<file path="src/rtl/uart_tx_scheduler_if.sv">
// Bundle between the byte requesters, the scheduler and the uart_tx core.
// master = scheduler side, slave = requesters plus transmitter.
interface uart_tx_scheduler_if #(
    parameter int unsigned NUM_REQ   = 4,
    parameter int unsigned DATA_BITS = 8
);
    localparam int unsigned IdW = $clog2(NUM_REQ);

    logic [NUM_REQ-1:0]           req_valid;
    logic [NUM_REQ*DATA_BITS-1:0] req_data;
    logic [NUM_REQ-1:0]           req_ready;
    logic [IdW-1:0]               grant_id;
    logic                         busy;
    logic                         tx_start;
    logic [DATA_BITS-1:0]         tx_data;
    logic                         tx_ready;
    logic                         tx_done;
    logic                         timeout_err;

    modport master (
        input  req_valid, req_data, tx_ready, tx_done,
        output req_ready, grant_id, busy, tx_start, tx_data, timeout_err
    );

    modport slave (
        output req_valid, req_data, tx_ready, tx_done,
        input  req_ready, grant_id, busy, tx_start, tx_data, timeout_err
    );
endinterface

</file>
<file path="src/rtl/uart_tx_scheduler.sv">
// Round-robin sharing of one UART transmitter among NUM_REQ byte requesters,
// with optional channel header byte and a tx_done watchdog.
module uart_tx_scheduler #(
    parameter int unsigned          NUM_REQ     = 4,
    parameter int unsigned          DATA_BITS   = 8,
    parameter bit                   ADD_HEADER  = 1'b1,
    parameter logic [DATA_BITS-1:0] HEADER_BASE = DATA_BITS'(8'hA0),
    parameter int unsigned          TIMEOUT_CYC = 20000
) (
    input logic                 clk,
    input logic                 rst_n,
    uart_tx_scheduler_if.master bus_io
);
    localparam int unsigned IdW  = $clog2(NUM_REQ);
    localparam int unsigned CntW = $clog2(TIMEOUT_CYC) + 1;
    localparam logic [CntW-1:0] CntLast = CntW'(TIMEOUT_CYC - 1);

    localparam logic [2:0] StIdle     = 3'd0;
    localparam logic [2:0] StHdrSend  = 3'd1;
    localparam logic [2:0] StHdrWait  = 3'd2;
    localparam logic [2:0] StDataSend = 3'd3;
    localparam logic [2:0] StDataWait = 3'd4;

    logic [2:0]           state_q, state_d;
    logic [IdW-1:0]       last_q, last_d;
    logic [IdW-1:0]       gid_q, gid_d;
    logic [DATA_BITS-1:0] byte_q, byte_d;
    logic [NUM_REQ-1:0]   rdy_q, rdy_d;
    logic                 start_q, start_d;
    logic [DATA_BITS-1:0] txd_q, txd_d;
    logic                 terr_q, terr_d;
    logic [CntW-1:0]      cnt_q, cnt_d;

    logic                 found;
    logic [IdW-1:0]       win;
    logic [DATA_BITS-1:0] win_data;

    // Rotating priority: first valid requester strictly after last_q wins.
    always_comb begin
        int unsigned idx;
        idx      = 0;
        found    = 1'b0;
        win      = last_q;
        win_data = '0;
        for (int unsigned k = 1; k <= NUM_REQ; k++) begin
            idx = (32'(last_q) + k) % NUM_REQ;
            if (!found && bus_io.req_valid[IdW'(idx)]) begin
                found = 1'b1;
                win   = IdW'(idx);
            end
        end
        for (int i = 0; i < NUM_REQ; i++) begin
            if (win == IdW'(i)) win_data = bus_io.req_data[i*DATA_BITS +: DATA_BITS];
        end
    end

    always_comb begin
        state_d = state_q;
        last_d  = last_q;
        gid_d   = gid_q;
        byte_d  = byte_q;
        rdy_d   = '0;
        start_d = 1'b0;
        txd_d   = txd_q;
        terr_d  = 1'b0;
        cnt_d   = cnt_q;
        case (state_q)
            StIdle: begin
                if (found) begin
                    rdy_d   = NUM_REQ'(1) << win;
                    gid_d   = win;
                    byte_d  = win_data;
                    state_d = ADD_HEADER ? StHdrSend : StDataSend;
                end
            end
            StHdrSend, StDataSend: begin
                if (bus_io.tx_ready) begin
                    start_d = 1'b1;
                    cnt_d   = '0;
                    if (state_q == StHdrSend) begin
                        txd_d   = HEADER_BASE | DATA_BITS'(gid_q);
                        state_d = StHdrWait;
                    end else begin
                        txd_d   = byte_q;
                        state_d = StDataWait;
                    end
                end
            end
            StHdrWait, StDataWait: begin
                // tx_done takes precedence over a coincident watchdog expiry.
                if (bus_io.tx_done) begin
                    if (state_q == StHdrWait) begin
                        state_d = StDataSend;
                    end else begin
                        last_d  = gid_q;
                        state_d = StIdle;
                    end
                end else if (cnt_q == CntLast) begin
                    terr_d  = 1'b1;
                    last_d  = gid_q;
                    state_d = StIdle;
                end else if (cnt_q != '1) begin
                    cnt_d = cnt_q + 1'b1;
                end
            end
            default: state_d = StIdle;
        endcase
    end

    always_ff @(posedge clk or negedge rst_n) begin
        if (!rst_n) begin
            state_q <= StIdle;
            last_q  <= IdW'(NUM_REQ - 1);
            gid_q   <= '0;
            byte_q  <= '0;
            rdy_q   <= '0;
            start_q <= 1'b0;
            txd_q   <= '0;
            terr_q  <= 1'b0;
            cnt_q   <= '0;
        end else begin
            state_q <= state_d;
            last_q  <= last_d;
            gid_q   <= gid_d;
            byte_q  <= byte_d;
            rdy_q   <= rdy_d;
            start_q <= start_d;
            txd_q   <= txd_d;
            terr_q  <= terr_d;
            cnt_q   <= cnt_d;
        end
    end

    assign bus_io.req_ready   = rdy_q;
    assign bus_io.grant_id    = gid_q;
    assign bus_io.busy        = (state_q != StIdle);
    assign bus_io.tx_start    = start_q;
    assign bus_io.tx_data     = txd_q;
    assign bus_io.timeout_err = terr_q;
endmodule
</file>
<file path="src/flat_wrapper.sv">
// flat-port wrapper written by rule: the top's interface ports become plain ports
module uart_tx_scheduler_flat 
#(
    parameter int unsigned          NUM_REQ     = 4,
    parameter int unsigned          DATA_BITS   = 8,
    parameter bit                   ADD_HEADER  = 1'b1,
    parameter logic [DATA_BITS-1:0] HEADER_BASE = DATA_BITS'(8'hA0),
    parameter int unsigned          TIMEOUT_CYC = 20000
)
  (clk, rst_n, bus_io_req_valid, bus_io_req_data, bus_io_tx_ready, bus_io_tx_done, bus_io_req_ready, bus_io_grant_id, bus_io_busy, bus_io_tx_start, bus_io_tx_data, bus_io_timeout_err);
  uart_tx_scheduler_if #(.NUM_REQ(NUM_REQ), .DATA_BITS(DATA_BITS)) bus_io_i ();
  input logic clk;
  input logic rst_n;
  input wire logic [$bits(bus_io_i.req_valid)-1:0] bus_io_req_valid;
  input wire logic [$bits(bus_io_i.req_data)-1:0] bus_io_req_data;
  input wire logic [$bits(bus_io_i.tx_ready)-1:0] bus_io_tx_ready;
  input wire logic [$bits(bus_io_i.tx_done)-1:0] bus_io_tx_done;
  output wire logic [$bits(bus_io_i.req_ready)-1:0] bus_io_req_ready;
  output wire logic [$bits(bus_io_i.grant_id)-1:0] bus_io_grant_id;
  output wire logic [$bits(bus_io_i.busy)-1:0] bus_io_busy;
  output wire logic [$bits(bus_io_i.tx_start)-1:0] bus_io_tx_start;
  output wire logic [$bits(bus_io_i.tx_data)-1:0] bus_io_tx_data;
  output wire logic [$bits(bus_io_i.timeout_err)-1:0] bus_io_timeout_err;
  assign bus_io_i.req_valid = bus_io_req_valid;
  assign bus_io_i.req_data = bus_io_req_data;
  assign bus_io_i.tx_ready = bus_io_tx_ready;
  assign bus_io_i.tx_done = bus_io_tx_done;
  assign bus_io_req_ready = bus_io_i.req_ready;
  assign bus_io_grant_id = bus_io_i.grant_id;
  assign bus_io_busy = bus_io_i.busy;
  assign bus_io_tx_start = bus_io_i.tx_start;
  assign bus_io_tx_data = bus_io_i.tx_data;
  assign bus_io_timeout_err = bus_io_i.timeout_err;
  uart_tx_scheduler #(.NUM_REQ(NUM_REQ), .DATA_BITS(DATA_BITS), .ADD_HEADER(ADD_HEADER), .HEADER_BASE(HEADER_BASE), .TIMEOUT_CYC(TIMEOUT_CYC)) u_core (.clk(clk), .rst_n(rst_n), .bus_io(bus_io_i));
endmodule
</file>
<file path="config.mk">
export PLATFORM = asap7
export DESIGN_NAME = uart_tx_scheduler_flat
export DESIGN_NICKNAME = d
export VERILOG_FILES = /design/src/rtl/uart_tx_scheduler_if.sv /design/src/rtl/uart_tx_scheduler.sv /design/src/flat_wrapper.sv
export SDC_FILE = /design/constraint.sdc
export NUM_CORES = 1
export LEC_CHECK = 0
export ABC_AREA = 1
export BUFFER_PORTS_ARGS = -buffer_cell BUFx2_ASAP7_75t_R
export CORE_UTILIZATION = 58
export CORNER = BC
export DETAILED_ROUTE_END_ITERATION = 10
export GPL_TIMING_DRIVEN = 0
export PLACE_DENSITY = 0.89
export SLEW_MARGIN = 0
export SYNTH_ARGS = -nofsm -noshare
export SYNTH_HDL_FRONTEND = slang
export SYNTH_SLANG_ARGS = --single-unit
</file>
<file path="constraint.sdc">
# times in ps, capacitances in fF
create_clock -name clk -period 260 [get_ports clk]
set_input_delay 13 -clock clk [delete_from_list [all_inputs] [get_ports clk]]
set_output_delay 13 -clock clk [all_outputs]
set_load 3 [all_outputs]
</file>
# Word level (Yosys, flattened, before mapping)
# Index checks and enable logic that the tools add are counted.
[totals]
reg_bits = 45
output_inout_bits = 17
word_cells = 96
[classes]
add_sub_neg = 5
n_lt_le_gt_ge = 4
n_eq_ne = 16
n_shift = 1
muxes = 43
n_reduce_logical = 18
[ops]
columns = ["cell", "n"]
rows = [
  ["16-bit two-way mux", 4],
  ["8-bit two-way mux", 5],
  ["16-bit one-hot mux with 2 select lines", 1],
  ["16-bit by 1-bit adder with 16-bit output, second input constant", 1],
  ["16-bit by 15-bit == test with 1-bit output, second input constant", 1],
  ["2-bit two-way mux", 8],
  ["16-bit inequality test, second input constant", 1],
  ["3-bit two-way mux", 5],
  ["1-bit two-way mux", 13],
  ["2-bit by 3-bit less-than comparator with 1-bit output, second input constant", 4],
  ["3-bit one-hot mux with 3 select lines", 1],
  ["1-bit binary-select mux with 2-bit select", 4],
  ["4-bit two-way mux", 2],
  ["2-bit inequality test, second input constant", 4],
  ["3-bit by 2-bit == test with 1-bit output, second input constant", 2],
  ["3-bit AND reduction", 2],
  ["5-bit AND reduction", 1],
  ["2-bit by 1-bit adder with 2-bit output, second input constant", 2],
  ["2-bit adder, second input constant", 2],
  ["2-bit == test, second input constant", 2],
  ["2-bit by 1-bit inequality test with 1-bit output, second input constant", 2],
  ["2-bit AND reduction", 2],
  ["2-bit nonzero test", 2],
  ["2-bit OR reduction", 2],
  ["10 further kinds", 14],
]

# Logic depth before layout (Yosys ltp)
# Gate-level depths: netlist of run 1.
[depth]
word_depth = 18
mapped_depth = 13
ltp_nobuf = 12

# Worst setup path before layout of run 1
# No wires, ideal clock.
[synth_path]
kind = "register to register"
from = "reg u_core.last_q[0]"
to = "reg u_core.byte_q[2]"
setup_time_ps = 15.1
t_arrival_ps = 228.6
setup_slack_ps = 16.4
path_stages_with_launch = 11
path_buffers = 2
period_less_slack_ps = 243.6
path_cell_list = "DFFASRHQNx1 -> BUFx6f -> NOR2x2 -> NOR2x2 -> NAND2x2 -> AOI211x1 -> NOR2x2 -> BUFx12f -> AND3x1 -> NOR2x1 -> AOI21x1"
[synth_via]
elab_chain_len = 18
word_cells_on_any_way = 35
cone_classes = "add/sub: 4; eq/ne: 3; mux: 20; reduce/logical: 8"
[synth_lines]
columns = ["element", "line", "source"]
rows = [
  ["start: declaration", "uart_tx_scheduler.sv:25", "logic [IdW-1:0] last_q, last_d;"],
  ["start signal: assignment", "uart_tx_scheduler.sv:113", "last_q <= IdW'(NUM_REQ - 1);"],
  ["start signal: assignment", "uart_tx_scheduler.sv:123", "last_q <= last_d;"],
  ["2-bit by 1-bit adder with 2-bit output", "uart_tx_scheduler.sv:46", "idx = (32'(last_q) + k) % NUM_REQ;"],
  ["1-bit binary-select mux with 2-bit select", "uart_tx_scheduler.sv:47", "if (!found && bus_io.req_valid[IdW'(idx)]) begin"],
  ["1-bit two-way mux (not written as such)", "uart_tx_scheduler.sv:47", ""],
  ["1-bit two-way mux", "uart_tx_scheduler.sv:47", ""],
  ["1-bit logical NOT", "uart_tx_scheduler.sv:47", ""],
  ["1-bit logical AND", "uart_tx_scheduler.sv:47", ""],
  ["1-bit two-way mux", "uart_tx_scheduler.sv:47", ""],
  ["1-bit logical NOT", "uart_tx_scheduler.sv:47", ""],
  ["1-bit logical AND", "uart_tx_scheduler.sv:47", ""],
  ["1-bit two-way mux", "uart_tx_scheduler.sv:47", ""],
  ["1-bit logical NOT", "uart_tx_scheduler.sv:47", ""],
  ["1-bit logical AND", "uart_tx_scheduler.sv:47", ""],
  ["2-bit two-way mux", "uart_tx_scheduler.sv:47", ""],
  ["2-bit logical NOT", "uart_tx_scheduler.sv:53", "if (win == IdW'(i)) win_data = bus_io.req_data[i*DATA_BITS +: DATA_BITS];"],
  ["8-bit two-way mux (4 in a row)", "uart_tx_scheduler.sv:53", ""],
  ["end signal: assignment", "uart_tx_scheduler.sv:125", "byte_q <= byte_d;"],
  ["end: declaration", "uart_tx_scheduler.sv:27", "logic [DATA_BITS-1:0] byte_q, byte_d;"],
]
# Parallel ways exist; a longest one is shown, timed or not. The select of a mux whose other input is x is not followed.
# A chain may end at the register's enable or synchronous reset.

# Worst setup path after layout of run 1
[layout_path]
from = "reg u_core.cnt_q[0]"
to = "reg u_core.cnt_q[5]"
[layout_via]
elab_chain_len = 5
word_cells_on_any_way = 10
cone_classes = "add/sub: 1; eq/ne: 4; mux: 4; reduce/logical: 1"
[layout_lines]
columns = ["element", "line", "source"]
rows = [
  ["start: declaration", "uart_tx_scheduler.sv:32", "logic [CntW-1:0] cnt_q, cnt_d;"],
  ["start signal: assignment", "uart_tx_scheduler.sv:130", "cnt_q <= cnt_d;"],
  ["16-bit by 1-bit adder with 16-bit output", "uart_tx_scheduler.sv:103", "cnt_d = cnt_q + 1'b1;"],
  ["16-bit two-way mux", "uart_tx_scheduler.sv:102", "end else if (cnt_q != '1) begin"],
  ["16-bit two-way mux", "uart_tx_scheduler.sv:98", "end else if (cnt_q == CntLast) begin"],
  ["16-bit two-way mux", "uart_tx_scheduler.sv:91", "if (bus_io.tx_done) begin"],
  ["16-bit one-hot mux with 2 select lines", "uart_tx_scheduler.sv:67", "case (state_q)"],
]
# Parallel ways exist; a longest one is shown, timed or not. The select of a mux whose other input is x is not followed.

==> flow_summary.html, run 1 <==
<table>
<tr><th>Metric</th><th>Value</th></tr>
<tr><th colspan="2">Worst setup path</th></tr>
<tr><td>Path depth of the worst reg2reg path</td><td>10</td></tr>
<tr><td>Worst EP arrival</td><td>approximately 280 ps</td></tr>
<tr><td>Critical path type</td><td>reg -&gt; reg</td></tr>
<tr><td>CP Capture Type</td><td>register</td></tr>
<tr><td>Worst r2r src</td><td>u_core.cnt_q[0]</td></tr>
<tr><td>Data required, critical path</td><td>between 200 and 300 ps</td></tr>
<tr><td>Setup slack of the worst register-to-register path</td><td>between 6 and 7 ps</td></tr>
<tr><td>Critical path fanouts, max</td><td>10</td></tr>
<tr><td>End point of the critical path</td><td>u_core.cnt_q[5]</td></tr>
<tr><td>Source of the critical timing path</td><td>u_core.cnt_q[0]</td></tr>
<tr><td>Reg-to-reg endpoint</td><td>u_core.cnt_q[5]</td></tr>
<tr><td>CP startpoint kind</td><td>register</td></tr>
<tr><th colspan="2">Power and ir drop</th></tr>
<tr><td>Clock share of power</td><td>0.057</td></tr>
<tr><td>Switching Share</td><td>0.516</td></tr>
<tr><td>Switching power of the nets</td><td>around 1.1 mW</td></tr>
<tr><td>Power density of the placed cells</td><td>34800 nW/µm²</td></tr>
<tr><td>Int Pwr</td><td>about 1.0 mW</td></tr>
<tr><td>Sequential Power Share</td><td>0.181</td></tr>
<tr><td>Leakage power</td><td>about 32 nW</td></tr>
<tr><td>Maximum resistive drop on vdd</td><td>approximately 0.010 V</td></tr>
<tr><td>Portion of total power attributed to combinational logic</td><td>0.761</td></tr>
<tr><th colspan="2">Global route</th></tr>
<tr><td>Number of global-route vias before repair</td><td>3591</td></tr>
<tr><td>Maximum number of pins on one net before global-route repair</td><td>46</td></tr>
<tr><td>Global Route Usage Sum</td><td>0.0961</td></tr>
<tr><td>First-pass GRT wire length</td><td>roughly 1.6 mm</td></tr>
<tr><td>Total overflow reported by the global router</td><td>0</td></tr>
<tr><th colspan="2">Floorplan</th></tr>
<tr><td>DIE WIDTH</td><td>approximately 11 µm</td></tr>
<tr><td>I/O pin cnt</td><td>between 50 and 60</td></tr>
<tr><td>Area of the die</td><td>around 130 µm²</td></tr>
<tr><td># rows</td><td>33</td></tr>
<tr><td>Die Height</td><td>about 11 µm</td></tr>
<tr><td>Initial core utilization</td><td>0.606</td></tr>
<tr><td>Total core area</td><td>roughly 82 µm²</td></tr>
<tr><th colspan="2">Clock tree</th></tr>
<tr><td>TritonCTS clock tree</td><td>built</td></tr>
<tr><td>Insertion delay to the later sink of the worst-skew pair</td><td>about 42 ps</td></tr>
<tr><td>Clock Sinks</td><td>45</td></tr>
<tr><td>Register clock-pin slew on the reported worst setup and hold paths</td><td>approximately 32 ps</td></tr>
<tr><td>Number of buffers added by the clock tree synthesis step</td><td>5</td></tr>
<tr><td>Root cell of the clock tree</td><td>BUFx2</td></tr>
<tr><td>Number of buffers on the longest clock path</td><td>2</td></tr>
<tr><td>Number of H-tree levels</td><td>2</td></tr>
<tr><th colspan="2">Yosys</th></tr>
<tr><td>Per-instance average area after synthesis</td><td>0.132 µm²</td></tr>
<tr><td>Count leader, synth</td><td>INVx1</td></tr>
<tr><td>Number of distinct standard cells referenced by the synthesized netlist</td><td>38</td></tr>
<tr><td>Most used DFF post-synth</td><td>DFFASRHQNx1</td></tr>
<tr><td>Sequential fraction of the synthesis area</td><td>0.344</td></tr>
<tr><td>Number of standard cells after synthesis</td><td>about 380</td></tr>
<tr><td>Leading cell types by total area after synthesis</td><td>DFFASRHQNx1 34%, NAND2x1 7.6%, NOR2x1 6.7%, AOI21x1 6.1%, INVx1 5.6%</td></tr>
<tr><td>Synthesis warning total</td><td>1</td></tr>
<tr><td>Proportion of register bits with asynchronous set or reset after synthesis</td><td>1.00</td></tr>
<tr><td>Post-synth design cell area</td><td>49.5 µm²</td></tr>
<tr><td>Fraction of post-synthesis cell area in the top cell type by area</td><td>0.344</td></tr>
<tr><td>Seq cells post-synth</td><td>45</td></tr>
<tr><td>Most instantiated cells after synthesis</td><td>63 x INVx1, 45 x DFFASRHQNx1, 43 x NAND2x1</td></tr>
<tr><td>Cell type contributing the most total cell area after synthesis</td><td>DFFASRHQNx1</td></tr>
<tr><th colspan="2">STA</th></tr>
<tr><td>Hold Fails Final Rpt</td><td>0</td></tr>
<tr><td>Peak clock frequency supported by timing</td><td>approximately 4000 MHz</td></tr>
<tr><td>Crit share post-route</td><td>0.976</td></tr>
<tr><td>Headroom to the max-slew limit</td><td>0.547</td></tr>
<tr><td>Final clock skew</td><td>~4.7 ps</td></tr>
<tr><td>Setup TNS after final layout</td><td>0 ps</td></tr>
<tr><td># setup viols final</td><td>0</td></tr>
<tr><td>Worst Max-Slew Pin Slew</td><td>about 150 ps</td></tr>
<tr><td>Final critical-path required period</td><td>roughly 250 ps</td></tr>
<tr><td>Final number of max-transition violations</td><td>0</td></tr>
<tr><td>Minimum setup slack in the final design</td><td>approximately 6.3 ps</td></tr>
<tr><th colspan="2">Hold path</th></tr>
<tr><td>Worst min path class</td><td>in -&gt; reg</td></tr>
<tr><th colspan="2">Detailed routing</th></tr>
<tr><td>Pre-antenna DRT Iters</td><td>6</td></tr>
<tr><td>DRC violation count after routing</td><td>0</td></tr>
<tr><td>Detailed Route Iter0 Violations</td><td>90</td></tr>
<tr><td>WL final</td><td>between 1 and 1.5 mm</td></tr>
<tr><td>Count of antenna-violating nets left after detailed routing</td><td>0</td></tr>
<tr><td>Vias/cell</td><td>~6.4</td></tr>
<tr><td>Routed vias</td><td>around 3800</td></tr>
<tr><td>Wire length per cell after detailed routing</td><td>approximately 1.7 µm</td></tr>
<tr><th colspan="2">Flow run</th></tr>
<tr><td>Max_cap viols</td><td>0</td></tr>
<tr><th colspan="2">Status</th></tr>
<tr><td>Status</td><td>finished clean</td></tr>
<tr><th colspan="2">Cells and area</th></tr>
<tr><td>Area growth syn-to-layout</td><td>25.2%</td></tr>
<tr><td>Inserted Diodes</td><td>0</td></tr>
<tr><td>Fraction of final layout cells sized beyond drive strength 1</td><td>0.329</td></tr>
<tr><td>Net count reported at finish</td><td>between 500 and 600</td></tr>
<tr><th colspan="2">Place</th></tr>
<tr><td>Count of port buffers added during placement</td><td>56</td></tr>
<tr><td>Worst setup slack after placement</td><td>-0.0629 ps</td></tr>
<tr><td>Post-DP HPWL</td><td>~730 µm</td></tr>
<tr><td>Weighted congestion reported at the end of routability-driven placement</td><td>0.566</td></tr>
</table>
-- worst max-delay path: stages (launching register included) --
cell	delay, ps
DFFASRHQNx1	58
NOR2x2	15
NAND2x2	13
NOR2x2	15
AND2x4	17
AND4x2	30
NOR2x2	13
AOI21x1	25
INVx3	18
BUFx12f	21
OAI21x1	10
-- layout by cell type, fill, tap and decap left out, drive strengths merged, types with 6 or more instances in the layout --
| master | n |
|---|---|
| AND2 | 9 |
| NOR3 | 6 |
| AO21 | 14 |
| AND3 | 25 |
| AOI21 | 26 |
| INV | 68 |
| NAND2 | 53 |
| TIEHI | 45 |
| BUF | 124 |
| OAI21 | 21 |
| OA21 | 6 |
| NAND3 | 13 |
| NOR2 | 47 |
| DFFASRHQN | 45 |
-- worst min-delay path by stage --
stage | slack, ps | from | cells after the start | endpoint
6_report | 1 | bus_io_tx_done | 4 | u_core.bus_io.timeout_err
5_1_grt | 1 | bus_io_req_data[1] | 5 | u_core.byte_q[1]
4_1_cts | 0.2 | bus_io_req_data[7] | 5 | u_core.byte_q[7]
3_5_place_dp | 31 | bus_io_req_data[31] | 3 | u_core.byte_q[7]
3_3_place_gp | 30 | bus_io_req_data[31] | 3 | u_core.byte_q[7]
2_1_floorplan | -13 | rst_n | 0 | u_core.last_q[0]
-- routing by layer --
metal / wire, µm / track usage / vias up / share of wire
M7: 0 / 0 / - / 0
M6: 0 / 0 / 0 / 0
M5: 39 / 0.0332 / 0 / 0.037
M4: 96 / 0.0194 / 48 / 0.092
M3: 588 / 0.220 / 258 / 0.56
M2: 317 / 0.192 / 2073 / 0.30
M1: - / - / 1469 / -
-- layout make-up --
| class | instances | area [µm²] |
|---|---|---|
| flip-flops and latches | 45 | 17.1 |
| inverters | 66 | 3.00 |
| repair buffers | 105 | 7.90 |
| multi-input cells | 250 | 27.6 |
| clock buffers | 5 | 0.365 |
| plain buffers | 14 | 2.03 |
| well taps | 66 | 1.92 |
| tie cells | 45 | 1.97 |
| clock inverters | 2 | 0.190 |
| fillers | 362 | 19.7 |
-- stage by stage --
step	std cells	util	cell area (µm²)	hold WS [ps]	total power, mW
4_1_cts	581	0.738	60.4	0.159	1.97
3_5_place_dp	542	0.703	57.5	30.5	1.84
2_1_floorplan	420	-	51.5	-12.8	1.67
3_3_place_gp	542	0.703	57.5	30.1	1.82
6_report	598	0.759	62.1	1.12	2.16
5_1_grt	598	0.759	62.1	1.17	2.22
-- power groups by stage --
stage	clock (mW)	sequential [mW]	combinational, mW
after detailed placement	0	0.407	1.43
after global routing	0.130	0.395	1.70
final	0.124	0.392	1.64
after floorplan	0	0.397	1.27
after CTS	0.123	0.396	1.45
after global placement	0	0.406	1.41
-- registers in the layout (all words and copies together) (netlist names) --
name	cells
u_core.last_q	2
u_core.cnt_q	16
u_core.byte_q	8
u_core.bus_io.tx_data	8
u_core.bus_io.grant_id	2
u_core.bus_io.tx_start	1
u_core.bus_io.req_ready	4
u_core.state_q	3
u_core.bus_io.timeout_err	1
-- logic make-up after synthesis --
| group | count (synthesis) | share of synthesized area |
|---|---|---|
| xor gates and xnor gates | 7 | 0.0227 |
| and+or+nand+nor | 164 | 0.347 |
| buffers and inverters | 80 | 0.0974 |
| AOI/OAI and AO/OA | 79 | 0.188 |
| DFF | 45 | 0.344 |
| other | 1 | 0.000883 |
-- timing repair --
action,CTS,global route
endpoints found under the hold margin,42,1
hold buffers,31,1
pin swaps,0,2
resized for setup,1,3
gates cloned,0,0
endpoints found under the setup margin,8,21
setup buffers,1,16
Power figures use the tool's default switching activity.
==> run 2, diff against run 1 <==
--- a/config.mk
+++ b/config.mk
@@ -12,6 +12,7 @@
 export DETAILED_ROUTE_END_ITERATION = 10
 export GPL_TIMING_DRIVEN = 0
 export PLACE_DENSITY = 0.89
+export SETUP_SLACK_MARGIN = 50.0
 export SLEW_MARGIN = 0
 export SYNTH_ARGS = -nofsm -noshare
 export SYNTH_HDL_FRONTEND = slang
==> constraint.sdc (replaced) <==
# times in ps, capacitances in fF
create_clock -name clk -period 280 [get_ports clk]
set_input_delay 14 -clock clk [delete_from_list [all_inputs] [get_ports clk]]
set_output_delay 14 -clock clk [all_outputs]
set_load 3 [all_outputs]
==> run 2 against run 1 <==
  * The run now ends with negative hold slack unresolved
  * Sequential power decreased by 8.4%
  * Combinational power increased by 4%
  * Clock skew about the same
  * Register-to-register slack improved by 25 ps
==> flow_summary.html, run 2 (synthesized netlist as in run 1, its figures left out) <==
<table>
<tr><th>Metric</th><th>Value</th></tr>
<tr><th colspan="2">Worst setup path</th></tr>
<tr><td>CP Capture Type</td><td>register</td></tr>
<tr><td>Data required, critical path</td><td>310 ps</td></tr>
<tr><td>Critical path type</td><td>reg -&gt; reg</td></tr>
<tr><td>Source of the critical timing path</td><td>u_core.last_q[0]</td></tr>
<tr><td>Critical path fanouts, max</td><td>7</td></tr>
<tr><td>Worst EP arrival</td><td>278 ps</td></tr>
<tr><td>Worst r2r src</td><td>u_core.last_q[0]</td></tr>
<tr><td>Path depth of the worst reg2reg path</td><td>12</td></tr>
<tr><td>CP startpoint kind</td><td>register</td></tr>
<tr><th colspan="2">STA</th></tr>
<tr><td>Headroom to the max-slew limit</td><td>0.499</td></tr>
<tr><td># setup viols final</td><td>0</td></tr>
<tr><td>Worst hold-check slack</td><td>-0.193 ps</td></tr>
<tr><td>Worst Max-Slew Pin Slew</td><td>160 ps</td></tr>
<tr><td>Crit share post-route</td><td>0.887</td></tr>
<tr><td>Setup TNS after final layout</td><td>0 ps</td></tr>
<tr><td>Final critical-path required period</td><td>248 ps</td></tr>
<tr><td>Final clock skew</td><td>around 4.7 ps</td></tr>
<tr><td>Setup repair after global routing missed its margin</td><td>true</td></tr>
<tr><td>Peak clock frequency supported by timing</td><td>4030 MHz</td></tr>
<tr><td>Hold Fails Final Rpt</td><td>1</td></tr>
<tr><td>Minimum setup slack in the final design</td><td>31.7 ps</td></tr>
<tr><td>Final number of max-transition violations</td><td>0</td></tr>
<tr><th colspan="2">Power and ir drop</th></tr>
<tr><td>Portion of total power attributed to combinational logic</td><td>0.778</td></tr>
<tr><td>Switching power of the nets</td><td>~1.1 mW</td></tr>
<tr><td>Leakage power</td><td>37.0 nW</td></tr>
<tr><td>Int Pwr</td><td>1.09 mW</td></tr>
<tr><td>Switching Share</td><td>0.503</td></tr>
<tr><td>Maximum resistive drop on vdd</td><td>0.0114 V</td></tr>
<tr><td>Power density of the placed cells</td><td>between 30000 and 40000 nW/µm²</td></tr>
<tr><td>Final total power</td><td>2.18 mW</td></tr>
<tr><td>Sequential Power Share</td><td>0.164</td></tr>
<tr><td>Clock share of power</td><td>0.057</td></tr>
<tr><th colspan="2">Status</th></tr>
<tr><td>Status</td><td>finished, violations left</td></tr>
<tr><td>Violated checks</td><td>negative hold slack</td></tr>
<tr><th colspan="2">Cells and area</th></tr>
<tr><td>Number of fill cells in the layout</td><td>321</td></tr>
<tr><td>Largest register FFs</td><td>16</td></tr>
<tr><td>Multi-input combinational cell area</td><td>about 28 µm²</td></tr>
<tr><td>Fraction of final layout cells sized beyond drive strength 1</td><td>0.382</td></tr>
<tr><td>Inserted Diodes</td><td>0</td></tr>
<tr><td>Commonest non-fill, non-tap cells in the layout</td><td>100 x BUFx2, 60 x INVx1, 45 x DFFASRHQNx1, 45 x TIEHIx1, 37 x NAND2x1</td></tr>
<tr><td>Most common cell after layout, fill and taps aside</td><td>BUFx2</td></tr>
<tr><td>Filler-free cell count of the finished design</td><td>between 600 and 700</td></tr>
<tr><td>Register cell area after layout</td><td>roughly 17 µm²</td></tr>
<tr><td>Design Area, Final</td><td>66.4 µm²</td></tr>
<tr><td>Area growth syn-to-layout</td><td>34.1%</td></tr>
<tr><td>Final Core Density</td><td>0.812</td></tr>
<tr><td>Net count reported at finish</td><td>roughly 600</td></tr>
<tr><td>Most flop-heavy register</td><td>u_core.cnt_q</td></tr>
<tr><th colspan="2">Flow run</th></tr>
<tr><td>Max_cap viols</td><td>0</td></tr>
<tr><th colspan="2">Hold path</th></tr>
<tr><td>Worst min path class</td><td>in -&gt; async</td></tr>
<tr><th colspan="2">Floorplan</th></tr>
<tr><td>Initial core utilization</td><td>0.606</td></tr>
<tr><td>DIE WIDTH</td><td>about 11 µm</td></tr>
<tr><td>I/O pin cnt</td><td>57</td></tr>
<tr><td>Area of the die</td><td>between 100 and 150 µm²</td></tr>
<tr><td>Die Height</td><td>11.2 µm</td></tr>
<tr><td># rows</td><td>33</td></tr>
<tr><td>Total core area</td><td>roughly 80 µm²</td></tr>
<tr><th colspan="2">Global route</th></tr>
<tr><td>Maximum number of pins on one net before global-route repair</td><td>between 40 and 50</td></tr>
<tr><td>First-pass GRT wire length</td><td>about 1.8 mm</td></tr>
<tr><td>Total overflow reported by the global router</td><td>0</td></tr>
<tr><td>Number of global-route vias before repair</td><td>about 4000</td></tr>
<tr><td>Global Route Usage Sum</td><td>0.111</td></tr>
<tr><th colspan="2">Detailed routing</th></tr>
<tr><td>Pre-antenna DRT Iters</td><td>3</td></tr>
<tr><td>WL final</td><td>1.15 mm</td></tr>
<tr><td>Wire length per cell after detailed routing</td><td>between 1.5 and 2 µm</td></tr>
<tr><td>Detailed Route Iter0 Violations</td><td>around 100</td></tr>
<tr><td>Routed vias</td><td>about 4000</td></tr>
<tr><td>DRC violation count after routing</td><td>0</td></tr>
<tr><td>Vias/cell</td><td>roughly 6.4</td></tr>
<tr><td>Count of antenna-violating nets left after detailed routing</td><td>0</td></tr>
<tr><th colspan="2">Place</th></tr>
<tr><td>Post-DP HPWL</td><td>roughly 720 µm</td></tr>
<tr><td>Count of port buffers added during placement</td><td>56</td></tr>
<tr><td>Worst setup slack after placement</td><td>roughly 20 ps</td></tr>
<tr><td>Cell area after placement</td><td>~58 µm²</td></tr>
<tr><td>Weighted congestion reported at the end of routability-driven placement</td><td>approximately 0.57</td></tr>
<tr><td>Placed instance count</td><td>542</td></tr>
<tr><th colspan="2">Clock tree</th></tr>
<tr><td>Clock Sinks</td><td>45</td></tr>
<tr><td>Root cell of the clock tree</td><td>BUFx2</td></tr>
<tr><td>Number of buffers on the longest clock path</td><td>2</td></tr>
<tr><td>TritonCTS clock tree</td><td>built</td></tr>
<tr><td>Number of buffers added by the clock tree synthesis step</td><td>5</td></tr>
<tr><td>Register clock-pin slew on the reported worst setup and hold paths</td><td>roughly 35 ps</td></tr>
<tr><td>Number of H-tree levels</td><td>2</td></tr>
<tr><td>Insertion delay to the later sink of the worst-skew pair</td><td>roughly 43 ps</td></tr>
</table>
## run 2: path summary, 6_finish.rpt
| path | to | slack (ps) |
|---|---|---|
| min in group clk | u_core.byte_q[6] | 0.4 |
| worst min register to register | u_core.bus_io.tx_data[5] | 36 |
| worst max-delay path | u_core.byte_q[5] | 32 |
| worst min-delay path | u_core.byte_q[7] | -0.2 |
| worst max register to register | u_core.byte_q[5] | 32 |
| max in group asynchronous | u_core.last_q[1] | 215 |
## run 2: what timing repair did
item / 4_1_cts / 5_1_grt
hold endpoints to repair: 55 / 2
setup buffers: 30 / 8
resized for setup: 16 / 19
endpoints found under the setup margin: 30 / 22
gates cloned: 2 / 1
hold buffers: 33 / 2
pin swaps: 9 / 12
## run 2: layer usage
layer,GRT usage,up-vias,wire length (µm)
M1,-,1524,-
M2,0.213,2218,350
M3,0.265,239,668
M4,0.0223,41,86
M5,0.0345,0,43
M6,0,0,0
M7,0,-,0
## run 2: worst max-delay path: stages, from the launching register on
cell	delay (ps)
DFFASRHQNx1	47
BUFx6f	19
XOR2x2	34
INVx4	10
NOR2x2	13
NOR2x2	16
AOI21x1	13
AOI21x1	9
BUFx6f	18
BUFx12f	16
NOR3x1	10
NOR3x1	14
AOI21x1	10
## run 2: power by group through the flow
| stage | sequential (mW) | combinational [mW] | clock, mW |
|---|---|---|---|
| floorplan | 0.369 | 1.19 | 0 |
| global placement | 0.376 | 1.32 | 0 |
| detailed placement | 0.378 | 1.34 | 0 |
| CTS | 0.358 | 1.58 | 0.125 |
| global route | 0.363 | 1.75 | 0.130 |
| finish | 0.359 | 1.70 | 0.125 |
## run 2: layout make-up
type / count / area share
clock inverter: 3 / 0.00746
timing repair buffer: 132 / 0.165
tie: 45 / 0.0296
tap: 66 / 0.0290
clock buffer: 5 / 0.00549
multi-input combinational: 250 / 0.425
inverter: 66 / 0.0463
sequential: 45 / 0.257
buffer: 14 / 0.0351
==> run 3, diff against run 2 <==
--- a/config.mk
+++ b/config.mk
@@ -10,10 +10,11 @@
 export CORE_UTILIZATION = 58
 export CORNER = BC
 export DETAILED_ROUTE_END_ITERATION = 10
-export GPL_TIMING_DRIVEN = 0
+export GPL_TIMING_DRIVEN = 1
 export PLACE_DENSITY = 0.89
 export SETUP_SLACK_MARGIN = 50.0
 export SLEW_MARGIN = 0
 export SYNTH_ARGS = -nofsm -noshare
 export SYNTH_HDL_FRONTEND = slang
 export SYNTH_SLANG_ARGS = --single-unit
+export TNS_END_PERCENT = 20
==> run 3 against run 2 <==
  * Clock skew down 0.86 ps
  * Largest power group unchanged
  * Largest cell class unchanged
  * Non-clock buffer count down 27
  * Highest routed layer unchanged
  * Critical path depth up 1
  * Sequential share of layout area up 1.9 points
  * Flip-flop and latch count unchanged
  * The flow now finishes without violations
==> flow_summary.html, run 3 (synthesized netlist as in run 1, its figures left out) <==
<table>
<tr><th>Metric</th><th>Value</th></tr>
<tr><th colspan="2">Place</th></tr>
<tr><td>Count of port buffers added during placement</td><td>56</td></tr>
<tr><td>Worst setup slack after placement</td><td>about 17 ps</td></tr>
<tr><td>Cell area after placement</td><td>roughly 57 µm²</td></tr>
<tr><td>Post-DP HPWL</td><td>approximately 740 µm</td></tr>
<tr><td>Weighted congestion reported at the end of routability-driven placement</td><td>roughly 0.55</td></tr>
<tr><th colspan="2">Detailed routing</th></tr>
<tr><td>Detailed Route Iter0 Violations</td><td>99</td></tr>
<tr><td>Vias/cell</td><td>between 6 and 7</td></tr>
<tr><td>Pre-antenna DRT Iters</td><td>4</td></tr>
<tr><td>M4 Wirelength</td><td>about 89 µm</td></tr>
<tr><td>DRT M2 WL</td><td>333 µm</td></tr>
<tr><td>Count of antenna-violating nets left after detailed routing</td><td>0</td></tr>
<tr><td>WL final</td><td>around 1.1 mm</td></tr>
<tr><td>M3 routed wirelength</td><td>~630 µm</td></tr>
<tr><td>Wire length per cell after detailed routing</td><td>between 1.5 and 2 µm</td></tr>
<tr><td>DRC violation count after routing</td><td>0</td></tr>
<tr><td>Routed vias</td><td>just under 4000</td></tr>
<tr><th colspan="2">STA</th></tr>
<tr><td>Crit share post-route</td><td>0.895</td></tr>
<tr><td>Final critical-path required period</td><td>approximately 250 ps</td></tr>
<tr><td>Final clock skew</td><td>3.82 ps</td></tr>
<tr><td>Worst hold-check slack</td><td>1.04 ps</td></tr>
<tr><td>Setup repair after global routing missed its margin</td><td>true</td></tr>
<tr><td>Peak clock frequency supported by timing</td><td>3990 MHz</td></tr>
<tr><td>Hold Fails Final Rpt</td><td>0</td></tr>
<tr><td>Minimum setup slack in the final design</td><td>just under 30 ps</td></tr>
<tr><td># setup viols final</td><td>0</td></tr>
<tr><td>Worst Max-Slew Pin Slew</td><td>between 80 and 90 ps</td></tr>
<tr><td>Final number of max-transition violations</td><td>0</td></tr>
<tr><td>Headroom to the max-slew limit</td><td>0.743</td></tr>
<tr><td>Setup TNS after final layout</td><td>0 ps</td></tr>
<tr><th colspan="2">Floorplan</th></tr>
<tr><td>I/O pin cnt</td><td>57</td></tr>
<tr><td>Die Height</td><td>about 11 µm</td></tr>
<tr><td>Total core area</td><td>~82 µm²</td></tr>
<tr><td>DIE WIDTH</td><td>approximately 11 µm</td></tr>
<tr><td>Area of the die</td><td>between 100 and 150 µm²</td></tr>
<tr><td># rows</td><td>33</td></tr>
<tr><td>Initial core utilization</td><td>0.606</td></tr>
<tr><th colspan="2">Power and ir drop</th></tr>
<tr><td>Final total power</td><td>about 2 mW</td></tr>
<tr><td>Portion of total power attributed to combinational logic</td><td>0.756</td></tr>
<tr><td>Switching Share</td><td>0.526</td></tr>
<tr><td>Leakage power</td><td>between 30 and 40 nW</td></tr>
<tr><td>Maximum resistive drop on vdd</td><td>0.00995 V</td></tr>
<tr><td>Int Pwr</td><td>between 0.9 and 1 mW</td></tr>
<tr><td>Clock share of power</td><td>0.061</td></tr>
<tr><td>Sequential Power Share</td><td>0.182</td></tr>
<tr><td>Power density of the placed cells</td><td>around 32000 nW/µm²</td></tr>
<tr><td>Switching power of the nets</td><td>1.05 mW</td></tr>
<tr><th colspan="2">Worst setup path</th></tr>
<tr><td>CP startpoint kind</td><td>register</td></tr>
<tr><td>Worst EP arrival</td><td>289 ps</td></tr>
<tr><td>Data required, critical path</td><td>approximately 320 ps</td></tr>
<tr><td>Critical path fanouts, max</td><td>6</td></tr>
<tr><td>CP Capture Type</td><td>register</td></tr>
<tr><td>Path depth of the worst reg2reg path</td><td>13</td></tr>
<tr><td>Critical path type</td><td>reg -&gt; reg</td></tr>
<tr><th colspan="2">Global route</th></tr>
<tr><td>Global Route Usage Sum</td><td>0.112</td></tr>
<tr><td>Total overflow reported by the global router</td><td>0</td></tr>
<tr><td>First-pass GRT wire length</td><td>between 1.5 and 2 mm</td></tr>
<tr><td>Number of global-route vias before repair</td><td>between 3000 and 4000</td></tr>
<tr><td>Maximum number of pins on one net before global-route repair</td><td>25</td></tr>
<tr><th colspan="2">Clock tree</th></tr>
<tr><td>Number of buffers on the longest clock path</td><td>2</td></tr>
<tr><td>Number of buffers added by the clock tree synthesis step</td><td>5</td></tr>
<tr><td>Number of H-tree levels</td><td>2</td></tr>
<tr><td>Root cell of the clock tree</td><td>BUFx2</td></tr>
<tr><td>Register clock-pin slew on the reported worst setup and hold paths</td><td>about 30 ps</td></tr>
<tr><td>Insertion delay to the later sink of the worst-skew pair</td><td>roughly 41 ps</td></tr>
<tr><td>TritonCTS clock tree</td><td>built</td></tr>
<tr><td>Clock Sinks</td><td>45</td></tr>
<tr><th colspan="2">Cells and area</th></tr>
<tr><td>Inserted Diodes</td><td>0</td></tr>
<tr><td>Net count reported at finish</td><td>roughly 570</td></tr>
<tr><td>Fraction of final layout cells sized beyond drive strength 1</td><td>0.332</td></tr>
<tr><td>Commonest non-fill, non-tap cells in the layout</td><td>93 x BUFx2, 62 x INVx1, 45 x DFFASRHQNx1, 45 x TIEHIx1, 42 x NAND2x1</td></tr>
<tr><td>Most flop-heavy register</td><td>u_core.cnt_q</td></tr>
<tr><td>Most common cell after layout, fill and taps aside</td><td>BUFx2</td></tr>
<tr><td>Largest register FFs</td><td>16</td></tr>
<tr><td>Design Area, Final</td><td>slightly above 60 µm²</td></tr>
<tr><td>Number of fill cells in the layout</td><td>between 300 and 400</td></tr>
<tr><td>Area growth syn-to-layout</td><td>24.9%</td></tr>
<tr><th colspan="2">Hold path</th></tr>
<tr><td>Worst min path class</td><td>in -&gt; reg</td></tr>
<tr><td>Hold Path Depth</td><td>4</td></tr>
<tr><th colspan="2">Flow run</th></tr>
<tr><td>Max_cap viols</td><td>0</td></tr>
<tr><th colspan="2">Status</th></tr>
<tr><td>Status</td><td>finished clean</td></tr>
</table>
[run 3: path summary, 6_finish.rpt]
kind,from,endpoint,slack [ps]
setup reg to reg,u_core.last_q[0],u_core.byte_q[7],29
min in group asynchronous,rst_n,u_core.last_q[1],1
max in group asynchronous,rst_n,u_core.cnt_q[15],227
setup / recovery,u_core.last_q[0],u_core.byte_q[7],29
hold reg to reg,u_core.byte_q[7],u_core.bus_io.tx_data[7],38
hold / removal,bus_io_tx_done,u_core.bus_io.timeout_err,1
[run 3: what timing repair did]
action / in CTS / in global routing
endpoints found under the setup margin: 28 / 27
pin swaps: 6 / 5
resized for setup: 7 / 2
hold endpoints to repair: 32 / 1
hold buffers: 30 / 2
setup buffers: 17 / 2
cloned: 2 / 0
[run 3: metrics by stage]
step	util	instances
after global placement	0.693	539
after CTS	0.752	595
after global routing	0.757	599
final	0.757	599
after floorplan	-	420
after detailed placement	0.693	539
[run 3: final cells by class]
class	instances	area (µm²)	area share
inverters	66	3.02	0.0488
well taps	66	1.92	0.0311
multi-input cells	251	27.8	0.449
flip-flops and latches	45	17.1	0.276
repair buffers	119	9.48	0.153
clock inverters	1	0.0875	0.00141
clock buffers	6	0.539	0.00872
tie cells	45	1.97	0.0318
[run 3: layer usage]
layer	part of all wire	vias up	global-route usage
M7	0	-	0
M6	0	0	0
M5	0.043	0	0.0372
M4	0.081	48	0.0294
M3	0.57	222	0.260
M2	0.30	2104	0.211
M1	-	1473	-
[run 3: power by group through the flow]
stage          Combinational (mW)  Sequential [mW]  Clock, mW
6_report                     1.51            0.363      0.122
5_1_grt                      1.56            0.367      0.128
4_1_cts                      1.46            0.361      0.123
3_5_place_dp                 1.26            0.382          0
3_3_place_gp                 1.24            0.380          0
2_1_floorplan                1.18            0.369          0
[run 3: critical path, stage by stage (launching register included)]
cell and delay (ps):
DFFASRHQNx1 46, BUFx6f 18, BUFx6f 17, NOR2x2 11, NOR2x2 12, NAND2x2 18, NAND2x1 15, NAND3x1 23
BUFx3 18, NAND2x1 16, NAND3x1 21, NAND2x1 9, NOR2x1 11, AOI21x1 8
